==> config.mk <==
export PLATFORM = asap7
export DESIGN_NAME = gcd_controller_flat
export DESIGN_NICKNAME = d
export VERILOG_FILES = /design/src/rtl/gcd_pkg.sv /design/src/rtl/gcd_if.sv /design/src/rtl/gcd_cmp.sv /design/src/rtl/gcd_controller.sv /design/src/flat_wrapper.sv
export SDC_FILE = /design/constraint.sdc
export NUM_CORES = 1
export LEC_CHECK = 0
export BUFFER_PORTS_ARGS = -buffer_cell BUFx2_ASAP7_75t_R
export CORE_MARGIN = 0.5
export CORE_UTILIZATION = 60
export CORNER = WC
export CTS_CLUSTER_SIZE = 14
export DETAILED_ROUTE_END_ITERATION = 8
export GPL_ROUTABILITY_DRIVEN = 0
export PLACE_DENSITY = 0.83
export SYNTH_ARGS = -nofsm -noshare
export SYNTH_HDL_FRONTEND = slang
export SYNTH_HIERARCHICAL = 1
export SYNTH_MINIMUM_KEEP_SIZE = 0
export SYNTH_SLANG_ARGS = --single-unit
==> constraint.sdc <==
# times in ps, capacitances in fF
create_clock -name clk -period 690 [get_ports clk]
set_clock_uncertainty 20 [all_clocks]
set_input_delay 34.5 -clock clk [delete_from_list [all_inputs] [get_ports clk]]
set_output_delay 34.5 -clock clk [all_outputs]
set_load 3 [all_outputs]
==> src/rtl/gcd_pkg.sv <==
// gcd_pkg -- shared definitions for the GCD controller slice.
//   GCD_WIDTH   : default operand/result width
//   gcd_state_e : controller state encoding (IDLE / CALC / DONE)
// Optional feature macro used by the slice: GCD_ITER_COUNT_EN.
package gcd_pkg;

    localparam int GCD_WIDTH = 8;

    typedef enum logic [1:0] {
        IDLE = 2'd0,
        CALC = 2'd1,
        DONE = 2'd2
    } gcd_state_e;

endpackage

==> src/rtl/gcd_if.sv <==
// gcd_if -- request/result bundle between a requester and gcd_controller.
//   start, a_in, b_in        : requester -> controller (operands sampled on accept)
//   ready, busy, done        : controller status (exactly one high at a time)
//   gcd_out                  : result, stable until the next accepted start
//   iter_count               : subtraction count, only with GCD_ITER_COUNT_EN
// Modports: master (requester side), slave (controller side).
interface gcd_if
    import gcd_pkg::*;
#(
    parameter int WIDTH = GCD_WIDTH
) ();

    logic             start;
    logic [WIDTH-1:0] a_in;
    logic [WIDTH-1:0] b_in;
    logic             ready;
    logic             busy;
    logic             done;
    logic [WIDTH-1:0] gcd_out;
`ifdef GCD_ITER_COUNT_EN
    logic [WIDTH-1:0] iter_count;

    modport master (
        output start, a_in, b_in,
        input  ready, busy, done, gcd_out, iter_count
    );

    modport slave (
        input  start, a_in, b_in,
        output ready, busy, done, gcd_out, iter_count
    );
`else
    modport master (
        output start, a_in, b_in,
        input  ready, busy, done, gcd_out
    );

    modport slave (
        input  start, a_in, b_in,
        output ready, busy, done, gcd_out
    );
`endif

endinterface

==> src/rtl/gcd_cmp.sv <==
// gcd_cmp -- unsigned magnitude comparator.
//   a, b       : WIDTH-bit unsigned operands
//   gt, eq, lt : a>b, a==b, a<b (exactly one is high)
module gcd_cmp
    import gcd_pkg::*;
#(
    parameter int WIDTH = GCD_WIDTH
) (
    input  logic [WIDTH-1:0] a,
    input  logic [WIDTH-1:0] b,
    output logic             gt,
    output logic             eq,
    output logic             lt
);

    assign eq = (a == b);
    assign gt = (a > b);
    assign lt = ~(eq | gt);

endmodule

==> src/rtl/gcd_controller.sv <==
// gcd_controller -- subtractive (Euclid) GCD engine with a 3-state FSM.
//   clk      : clock, rising edge
//   rst      : synchronous active-high reset; aborts any computation
//   bus      : gcd_if.slave -- start/a_in/b_in in; ready/busy/done/gcd_out out
// One subtraction per CALC cycle; latency from accept to done pulse is 2+s
// cycles for s subtractions. Status outputs are registered and move with the
// state so exactly one of ready/busy/done is high.
// Optional feature: define GCD_ITER_COUNT_EN to add bus.iter_count, a
// saturating count of subtractions for the current/last computation.
module gcd_controller
    import gcd_pkg::*;
#(
    parameter int WIDTH = GCD_WIDTH
) (
    input  logic  clk,
    input  logic  rst,
    gcd_if.slave  bus
);

    gcd_state_e       state;
    logic [WIDTH-1:0] ra;
    logic [WIDTH-1:0] rb;
    logic [WIDTH-1:0] gcd_q;
    logic             ready_q;
    logic             busy_q;
    logic             done_q;
    logic             gt;
    logic             eq;
    logic             lt;
    logic             any_zero;

`ifdef GCD_ITER_COUNT_EN
    logic [WIDTH-1:0] iter_q;
`endif

    gcd_cmp #(.WIDTH(WIDTH)) u_cmp (
        .a  (ra),
        .b  (rb),
        .gt (gt),
        .eq (eq),
        .lt (lt)
    );

    // A zero operand terminates immediately: gcd(0,x)=x and gcd(0,0)=0,
    // which ra|rb covers in one expression.
    assign any_zero = (ra == '0) || (rb == '0);

    always_ff @(posedge clk) begin
        if (rst) begin
            state   <= IDLE;
            ra      <= '0;
            rb      <= '0;
            gcd_q   <= '0;
            ready_q <= 1'b1;
            busy_q  <= 1'b0;
            done_q  <= 1'b0;
`ifdef GCD_ITER_COUNT_EN
            iter_q  <= '0;
`endif
        end else begin
            case (state)
                IDLE: begin
                    if (bus.start) begin
                        ra      <= bus.a_in;
                        rb      <= bus.b_in;
                        state   <= CALC;
                        ready_q <= 1'b0;
                        busy_q  <= 1'b1;
`ifdef GCD_ITER_COUNT_EN
                        iter_q  <= '0;
`endif
                    end
                end

                CALC: begin
                    if (any_zero || eq) begin
                        // eq: ra==rb, so ra|rb == ra as well
                        gcd_q  <= ra | rb;
                        state  <= DONE;
                        busy_q <= 1'b0;
                        done_q <= 1'b1;
                    end else begin
                        // larger operand is always the minuend: no underflow
                        if (gt)
                            ra <= ra - rb;
                        else if (lt)
                            rb <= rb - ra;
`ifdef GCD_ITER_COUNT_EN
                        if (iter_q != '1)
                            iter_q <= iter_q + 1'b1;
`endif
                    end
                end

                DONE: begin
                    state   <= IDLE;
                    done_q  <= 1'b0;
                    ready_q <= 1'b1;
                end

                default: begin
                    state   <= IDLE;
                    ready_q <= 1'b1;
                    busy_q  <= 1'b0;
                    done_q  <= 1'b0;
                end
            endcase
        end
    end

    assign bus.ready   = ready_q;
    assign bus.busy    = busy_q;
    assign bus.done    = done_q;
    assign bus.gcd_out = gcd_q;
`ifdef GCD_ITER_COUNT_EN
    assign bus.iter_count = iter_q;
`endif

endmodule

==> src/flat_wrapper.sv <==
// flat-port wrapper written by rule: the top's interface ports become plain ports
module gcd_controller_flat import gcd_pkg::*;
#(
    parameter int WIDTH = GCD_WIDTH
)
  (clk, rst, bus_start, bus_a_in, bus_b_in, bus_ready, bus_busy, bus_done, bus_gcd_out);
  gcd_if #(.WIDTH(WIDTH)) bus_i ();
  input  logic clk;
  input  logic rst;
  input wire logic [$bits(bus_i.start)-1:0] bus_start;
  input wire logic [$bits(bus_i.a_in)-1:0] bus_a_in;
  input wire logic [$bits(bus_i.b_in)-1:0] bus_b_in;
  output wire logic [$bits(bus_i.ready)-1:0] bus_ready;
  output wire logic [$bits(bus_i.busy)-1:0] bus_busy;
  output wire logic [$bits(bus_i.done)-1:0] bus_done;
  output wire logic [$bits(bus_i.gcd_out)-1:0] bus_gcd_out;
  assign bus_i.start = bus_start;
  assign bus_i.a_in = bus_a_in;
  assign bus_i.b_in = bus_b_in;
  assign bus_ready = bus_i.ready;
  assign bus_busy = bus_i.busy;
  assign bus_done = bus_i.done;
  assign bus_gcd_out = bus_i.gcd_out;
  gcd_controller #(.WIDTH(WIDTH)) u_core (.clk(clk), .rst(rst), .bus(bus_i));
endmodule
# Word level (Yosys, flattened, before mapping)

Cells that the tools add are included.

Reductions and logical operators: 13
Bitwise gates (word level): 5
$add $sub $neg: 2
Mux-type cells: 19
Magnitude comparators: 1
Equality and inequality tests: 9

Operators by type and width:

| cell                                                  | number |
|---|---|
| two-way mux 8 bit                                     | 7 |
| one-hot mux 8 bit (2 select lines)                    | 2 |
| zero test 8 bit                                       | 2 |
| subtractor 8 bit                                      | 2 |
| inequality test 2 bit, second input constant          | 5 |
| equality test 8 bit                                   | 1 |
| greater-than comparator 8 bit                         | 1 |
| OR 8 bit                                              | 1 |
| AND reduction 2 bit                                   | 4 |
| AND reduction 5 bit                                   | 1 |
| two-way mux 1 bit                                     | 4 |
| two-way mux 2 bit                                     | 2 |
| one-hot mux 1 bit (2 select lines)                    | 2 |
| one-hot mux 2 bit (2 select lines)                    | 1 |
| AND reduction 4 bit                                   | 1 |
| inverter 1 bit                                        | 3 |
| one-hot mux 1 bit (3 select lines)                    | 1 |
| AND reduction 3 bit                                   | 1 |
| equality test 2 x 1 -> 1 bit, second input constant   | 1 |
| equality test 2 bit, second input constant            | 1 |
| zero test 2 bit                                       | 1 |
| logical OR 1 bit                                      | 2 |
| inequality test 2 x 1 -> 1 bit, second input constant | 1 |
| nonzero test 2 bit                                    | 1 |
| OR 1 bit                                              | 1 |

Bits of input ports: 19
Word-level logic and storage cells: 56
Bits in registers: 29
Output and inout bits: 11

# Depth between registers and ports, before layout

Gate-level depths: netlist of the first run.

Depth after elaboration: 6
Depth in mapped cells: 14
Depth with buffers taken out: 12

# Modules after synthesis

The synthesis of the first run kept the hierarchy.

Modules (own cells, without submodules):

| module         | seq. area each (µm²) | area an instance (µm²) | instances | cells an instance |
|---|---|---|---|---|
| gcd_controller | 8.456                | 33.592                 | 1         | 274 |
| gcd_cmp        | 0.000                | 3.368                  | 1         | 32 |

# Least setup slack after synthesis of the first run

No wires, ideal clock.

Path kind: register to register
Start point: register u_core.ra[6]
End point: register u_core.rb[0]
Path buffers: 1
Setup slack: 60.1 ps
Arrival: 581.8 ps
Clock period less this slack: 629.9 ps
Library setup time: 28.1 ps
Required time: 641.9 ps
Stages on the path, launching flop included: 13
Cell sequence: DFFHQNx1 > INVx1 > XNOR2x1 > OA211x2 > OA211x2 > OA221x2 > OA21x2 > OA21x2 > OA31x2 > BUFx6f > AOI21x1 > AO21x1 > AND2x2

Elaborated cells on any way between the ends: 10
Those cells by class: order compare: 1; eq/ne: 4; bitwise: 1; reduce/logical: 4

RTL lines:

| what                              | RTL line             | RTL |
|---|---|---|
| start, declared                   | gcd_controller.sv:21 | `logic [WIDTH-1:0] ra;` |
| start signal, assigned            | gcd_controller.sv:64 | `ra <= bus.a_in;` |
| start signal, assigned            | gcd_controller.sv:85 | `ra <= ra - rb;` |
| greater-than comparator 8 bit (*) | gcd_cmp.sv:17        | `assign gt = (a > b);` |
| via u_core.gt                     | gcd_controller.sv:27 | `logic gt;` |
| OR 1 bit                          | gcd_cmp.sv:18        | `assign lt = ~(eq \| gt);` |
| inequality test 2 bit (no line)   | --                   |  |
| AND reduction 5 bit (no line) (*) | --                   |  |
| end signal, assigned              | gcd_controller.sv:65 | `rb <= bus.b_in;` |
| end signal, assigned              | gcd_controller.sv:87 | `rb <= rb - ra;` |
| end, declared                     | gcd_controller.sv:22 | `logic [WIDTH-1:0] rb;` |

The timed path passes the listed nets; every way through them passes the cells marked *.
A chain may end at the register's enable or synchronous reset.

# Worst setup path after layout of the first run

Start point: register u_core.ra[6]
End point: register u_core.ra[0]

Elaborated cells on any way between the ends: 8
Those cells by class: order compare: 1; eq/ne: 3; reduce/logical: 4

RTL lines:

| what                            | RTL line |
|---|---|
| greater-than comparator 8 bit   | gcd_cmp.sv:17 |
| via u_core.gt                   | gcd_controller.sv:27 |
| inequality test 2 bit (no line) | -- |
| AND reduction 4 bit (no line)   | -- |

The timed path passes the listed nets, and every way through them passes these cells.

==> flow_metrics.py, run 1 <==
metrics = {
    "clocking": {
        "cts_made_buffers": 5,
        "h-tree-depth": 2,
        "clock_latency_ps": 75,
        "clk_pin_slew_ps": 44,
        "cts_root_buffer": "BUFx2",
        "post_cts_resized": 0,
        "cts_tree": "built",
        "cts.path.max_buffers": 2,
        "cts.sinks": 29,
    },
    "timing": {
        "final-setup-viol-count": 0,
        "relSlewSlack_pct": 34.7,
        "rsz0062_at_grt": "false",
        "finalHoldViolCount": 0,
        "layout_min_cycle_time_ps": 627,
        "fmax_mhz": 1590,
        "worst_pin_slew_ps": 209,
        "setup_ws_ps": 62.8,
        "fin_tns_setup_ps": 0,
        "drv_slew": 0,
        "period_share_pct": 90.9,
    },
    "setup_path": {
        "reg2reg_slack_ps": 63,
        "reg2reg_from": "u_core/ra[6]",
        "crit_required_ps": 727,
        "crit_arrival_ps": 664,
        "worst-setup-path-type": "flip-flop to flip-flop",
        "crit_path_end_kind": "flip-flop",
        "rr_worst_depth": 12,
        "startpoint_type": "flip-flop",
        "regToRegEndpoint": "u_core/ra[0]",
        "path_max_fanout": 15,
    },
    "global_route": {
        "grt_pass1_vias": 2552,
        "globalRouteTotalUtil_pct": 12.2,
        "grt_max_degree": 20,
        "grt_overflow": 0,
        "grt_pass1_wl_mm": 1.19,
    },
    "run_status": {
        "outcome": "finished, final reports clean",
    },
    "power": {
        "peakVddDrop_mv": 2.46,
        "p_leak_uw": 0.440,
        "power_density_nw_per_um2": 9860,
    },
    "logic_synthesis": {
        "synthTopCellsByCount": "40 x INVx1, 31 x AO21x1, 29 x DFFHQNx1",
        "synth-async-reset-ratio_pct": 0,
        "syn_avg_cell_area_um2": 0.121,
        "synth_area_leaders": "DFFHQNx1 23%, AO21x1 7.3%, OA211x2 5.7%",
        "yosys_warnings": 34,
        "synth_most_common_cell": "INVx1",
        "synth-main-ff-cell": "DFFHQNx1",
        "synth.cell_area_um2": 37.0,
        "synth_area_leader_cell": "DFFHQNx1",
        "synth-seq-cells": 29,
        "netlist.area_leader.share_pct": 22.9,
        "synthCells": 306,
        "seq_area_frac_synth_pct": 22.9,
        "syn_nets": 327,
        "ys_types": 38,
    },
    "cells_and_area": {
        "nets": 355,
        "fill_cells": 310,
        "multi_input_area_um2": 23.7,
        "design_area_um2": 40.2,
        "final-seq-area_um2": 8.46,
        "num_antenna_cells": 0,
        "layoutNonFillerInstCount": 391,
        "drive_above_1_share_pct": 39.7,
        "syn2layout_area_growth_pct": 8.68,
    },
    "place": {
        "dpl_cell_area_um2": 39.1,
        "hpwl_um": 550,
        "pre_cts_slack_ps": 79.8,
        "io_buffers": 29,
        "dp.cells": 380,
    },
    "floorplan": {
        "num_io_pins": 30,
        "die_area_um2": 78.3,
        "num_rows": 28,
        "die_height_um": 8.85,
        "initial_core_util_pct": 62.9,
        "die_x_um": 8.85,
        "coreArea_um2": 58.8,
    },
    "min_path": {
        "min_path_cells": 3,
        "holdPathEnd": "u_core/rb[6]",
        "holdCritStartpoint": "bus_b_in[6]",
        "min_path_type": "input port to flip-flop",
    },
    "routing": {
        "vias_per_cell": 7.31,
        "wl_per_cell_um": 1.86,
        "vias": 2860,
        "drc": 0,
        "drt-total-wl_um": 729,
        "antenna_left": 0,
        "dr.pass1.iters": 4,
        "initialDrtViolationCount": 63,
    },
    "flow_run": {
        "maxCapViolCount": 0,
    },
}
## critical path: stages (launching register included)
cell	delay, ps
DFFHQNx1	87
INVx1	36
XNOR2x1	38
OA211x2	59
OA211x2	61
OA221x2	47
OA21x2	42
NOR2x1	19
OA31x2	85
AO21x1	45
NAND2x1	16
AOI21x1	18
BUFx2	33
## worst max path at each step
stage	from	end	slack, ps	depth (start not counted)
5_1_grt	u_core/ra[6]	u_core/ra[0]	51	12
6_report	u_core/ra[6]	u_core/ra[0]	63	12
3_3_place_gp	u_core/ra[6]	u_core/ra[4]	90	11
4_1_cts	u_core/ra[6]	u_core/ra[0]	68	12
2_1_floorplan	u_core/ra[6]	u_core/rb[0]	60	12
3_5_place_dp	u_core/ra[6]	u_core/ra[4]	80	11
## cell families (layout without fill, tap and decap cells)
family,after synthesis,in the layout,synth area share [%]
adders and majority gates,8,8,3.23
AOI/OAI and AO/OA,90,90,30.6
and+or+nand+nor,87,87,21.4
xor gates and xnor gates,20,20,8.84
DFF,29,29,22.9
buffers and inverters,72,101,13.1
## where the power goes
part | switching [uW] | internal [uW]
combinational | 146 | 142
clock | 14.0 | 16.3
sequential | 10.8 | 66.4
total | 170 | 225
## final cells by class
class	count	area share (%)
Timing Repair Buffer	47	8.53
Tap cell	56	4.07
Inverter	46	5.34
Clock buffer	8	2.11
Multi-Input combinational cell	205	58.9
Sequential cell	29	21.1
## routing by layer
metal	vias up	track usage, %	wire, um
M7	-	0	0
M2	1534	27.6	263
M3	207	25.0	369
M4	24	3.36	81
M1	1095	-	-
M5	0	2.62	14
M6	0	0	0
## cell usage in the layout (no fill, tap or decap), types with 3 or more instances in the layout
cell type  instances
AOI211x1           9
AO21x1            31
OA211x2           18
MAJx2              6
OA31x2             4
AND4x1             8
AND2x2            15
NAND2x1           23
OR3x1              8
DFFHQNx1          29
OAI21x1            4
AO22x1             3
XNOR2x1            4
INVx1             40
AO221x1            4
XNOR2x2            9
AND3x1            19
NOR2x1             9
OA21x2             5
INVx2              5
BUFx2             53
XOR2x2             7
AOI21x1            3
## sequential cells by signal (all words and copies together), names as in the netlist
signal              cells
u_core/bus.busy         1
u_core/bus.ready        1
u_core/state            2
u_core/rb               8
u_core/ra               8
u_core/bus.done         1
u_core/bus.gcd_out      8
## what timing repair did
action                    4_1_cts  5_1_grt
hold buffers                    3        0
hold endpoints to repair        8        0
setup buffers                   0        0
## stage by stage
stage	total power (uW)	hold slack [ps]	utilization (%)
2_1_floorplan	348	48.7	-
3_3_place_gp	360	65.8	66.5
3_5_place_dp	363	65.7	66.5
4_1_cts	393	2.20	68.3
5_1_grt	409	0.383	68.3
6_report	396	2.71	68.3
Note: power is estimated with default switching activity, not from simulation.
==> run 2, diff against run 1 <==
MAX_ROUTING_LAYER = M5   (was not set)
==> run 2 against run 1 <==
Clock-buffer cell count is the same; clock power is essentially flat; sequential share of layout area down 0.076 points; core utilization grew 0.25 points; non-clock buffer count grew 2; critical path type unchanged; largest cell class unchanged; highest routed layer unchanged.
==> flow_metrics.py, run 2 (synthesis results as in run 1) <==
metrics = {
    "run_status": {
        "outcome": "finished, final reports clean",
    },
    "clocking": {
        "hold_buffers": 4,
        "post_cts_resized": 0,
        "clock_latency_ps": 76,
        "cts_tree": "built",
        "cts_made_buffers": 5,
        "h-tree-depth": 2,
        "cts.path.max_buffers": 2,
        "postCtsSetupBuffers": 0,
        "clk_pin_slew_ps": 48,
        "cts.sinks": 29,
        "cts_root_buffer": "BUFx2",
    },
    "cells_and_area": {
        "fill_cells": 324,
        "nets": 357,
        "multi_input_area_um2": 23.7,
        "syn2layout_area_growth_pct": 9.07,
        "final_common_cell": "BUFx2",
        "design_area_um2": 40.3,
        "drive_above_1_share_pct": 40.1,
        "num_antenna_cells": 0,
        "layout_common_cells": "55 x BUFx2, 40 x INVx1, 31 x AO21x1, 29 x DFFHQNx1, 23 x NAND2x1",
        "final-seq-area_um2": 8.46,
    },
    "global_route": {
        "grt_pass1_vias": 2476,
        "grt_overflow": 0,
        "grt_max_degree": 20,
        "grt_pass1_wl_mm": 1.16,
        "globalRouteTotalUtil_pct": 15.3,
    },
    "routing": {
        "antenna_left": 0,
        "vias_per_cell": 7.06,
        "drt-total-wl_um": 711,
        "drc": 0,
        "vias": 2776,
        "initialDrtViolationCount": 69,
        "wl_per_cell_um": 1.81,
        "dr.pass1.iters": 4,
    },
    "setup_path": {
        "path_max_fanout": 15,
        "crit_path_end_kind": "flip-flop",
        "crit_required_ps": 726,
        "crit_arrival_ps": 664,
        "startpoint_type": "flip-flop",
        "worst-setup-path-type": "flip-flop to flip-flop",
    },
    "timing": {
        "rsz0062_at_grt": "false",
        "drv_slew": 0,
        "finalHoldViolCount": 0,
        "period_share_pct": 91.0,
        "layout_min_cycle_time_ps": 628,
        "worst_pin_slew_ps": 202,
        "fin_tns_setup_ps": 0,
        "relSlewSlack_pct": 36.8,
        "final-setup-viol-count": 0,
        "fmax_mhz": 1590,
    },
    "floorplan": {
        "die_height_um": 8.85,
        "num_io_pins": 30,
        "num_rows": 28,
        "die_x_um": 8.85,
        "die_area_um2": 78.3,
        "initial_core_util_pct": 62.9,
        "coreArea_um2": 58.8,
    },
    "min_path": {
        "min_path_type": "input port to flip-flop",
    },
    "place": {
        "io_buffers": 29,
        "dpl_cell_area_um2": 39.1,
        "hpwl_um": 544,
    },
    "power": {
        "p_leak_uw": 0.442,
        "peakVddDrop_mv": 2.41,
        "power_density_nw_per_um2": 9790,
    },
    "flow_run": {
        "maxCapViolCount": 0,
    },
}
run 2: path summary, 6_finish.rpt:
path	startpoint	to	slack, ps	depth (start not counted)
worst max register to register	u_core/ra[6]	u_core/ra[0]	62	12
worst max-delay path	u_core/ra[6]	u_core/ra[0]	62	12
worst min-delay path	bus_a_in[7]	u_core/ra[7]	0.6	4
worst min register to register	u_core/bus.gcd_out[4]	u_core/bus.gcd_out[4]	65	1
run 2: worst max-delay path, cell delays in order, from the launching register on:
cell      delay [ps]
DFFHQNx1          88
INVx1             36
XNOR2x1           38
OA211x2           59
OA211x2           61
OA221x2           46
OA21x2            42
NOR2x1            19
OA31x2            85
AO21x1            44
NAND2x1           16
AOI21x1           18
BUFx2             33
run 2: cell type report:
type | count | share of cell area, %
clock buffer | 8 | 2.10
inverter | 46 | 5.32
multi-input combinational | 205 | 58.7
sequential | 29 | 21.0
tap | 56 | 4.05
timing repair buffer | 49 | 8.86
run 2: layer usage:
layer	part of all wire, %	wire length, um	track usage (%)	up-vias
M5	2.0	14	2.62	0
M3	49	348	23.5	174
M7	0	0	-	-
M4	10	72	3.04	21
M6	0	0	-	0
M2	39	275	27.9	1482
M1	-	-	-	1099
run 2: power breakdown:
group / leakage, uW / internal, uW / switching, uW
clock network: 0.0141 / 16.3 / 14.2
registers: 0.0798 / 66.4 / 10.9
logic: 0.348 / 142 / 144
run 2: through the flow:
step,total power [uW],worst slack (ps),cells,hold slack (ps),util [%]
CTS,393,68.7,392,0.488,68.5
global route,409,47.0,393,1.21,68.6
detailed placement,362,82.8,380,65.5,66.5
global placement,360,89.5,380,65.8,66.5
finish,395,62.0,393,0.628,68.6
floorplan,348,60.1,306,48.7,-
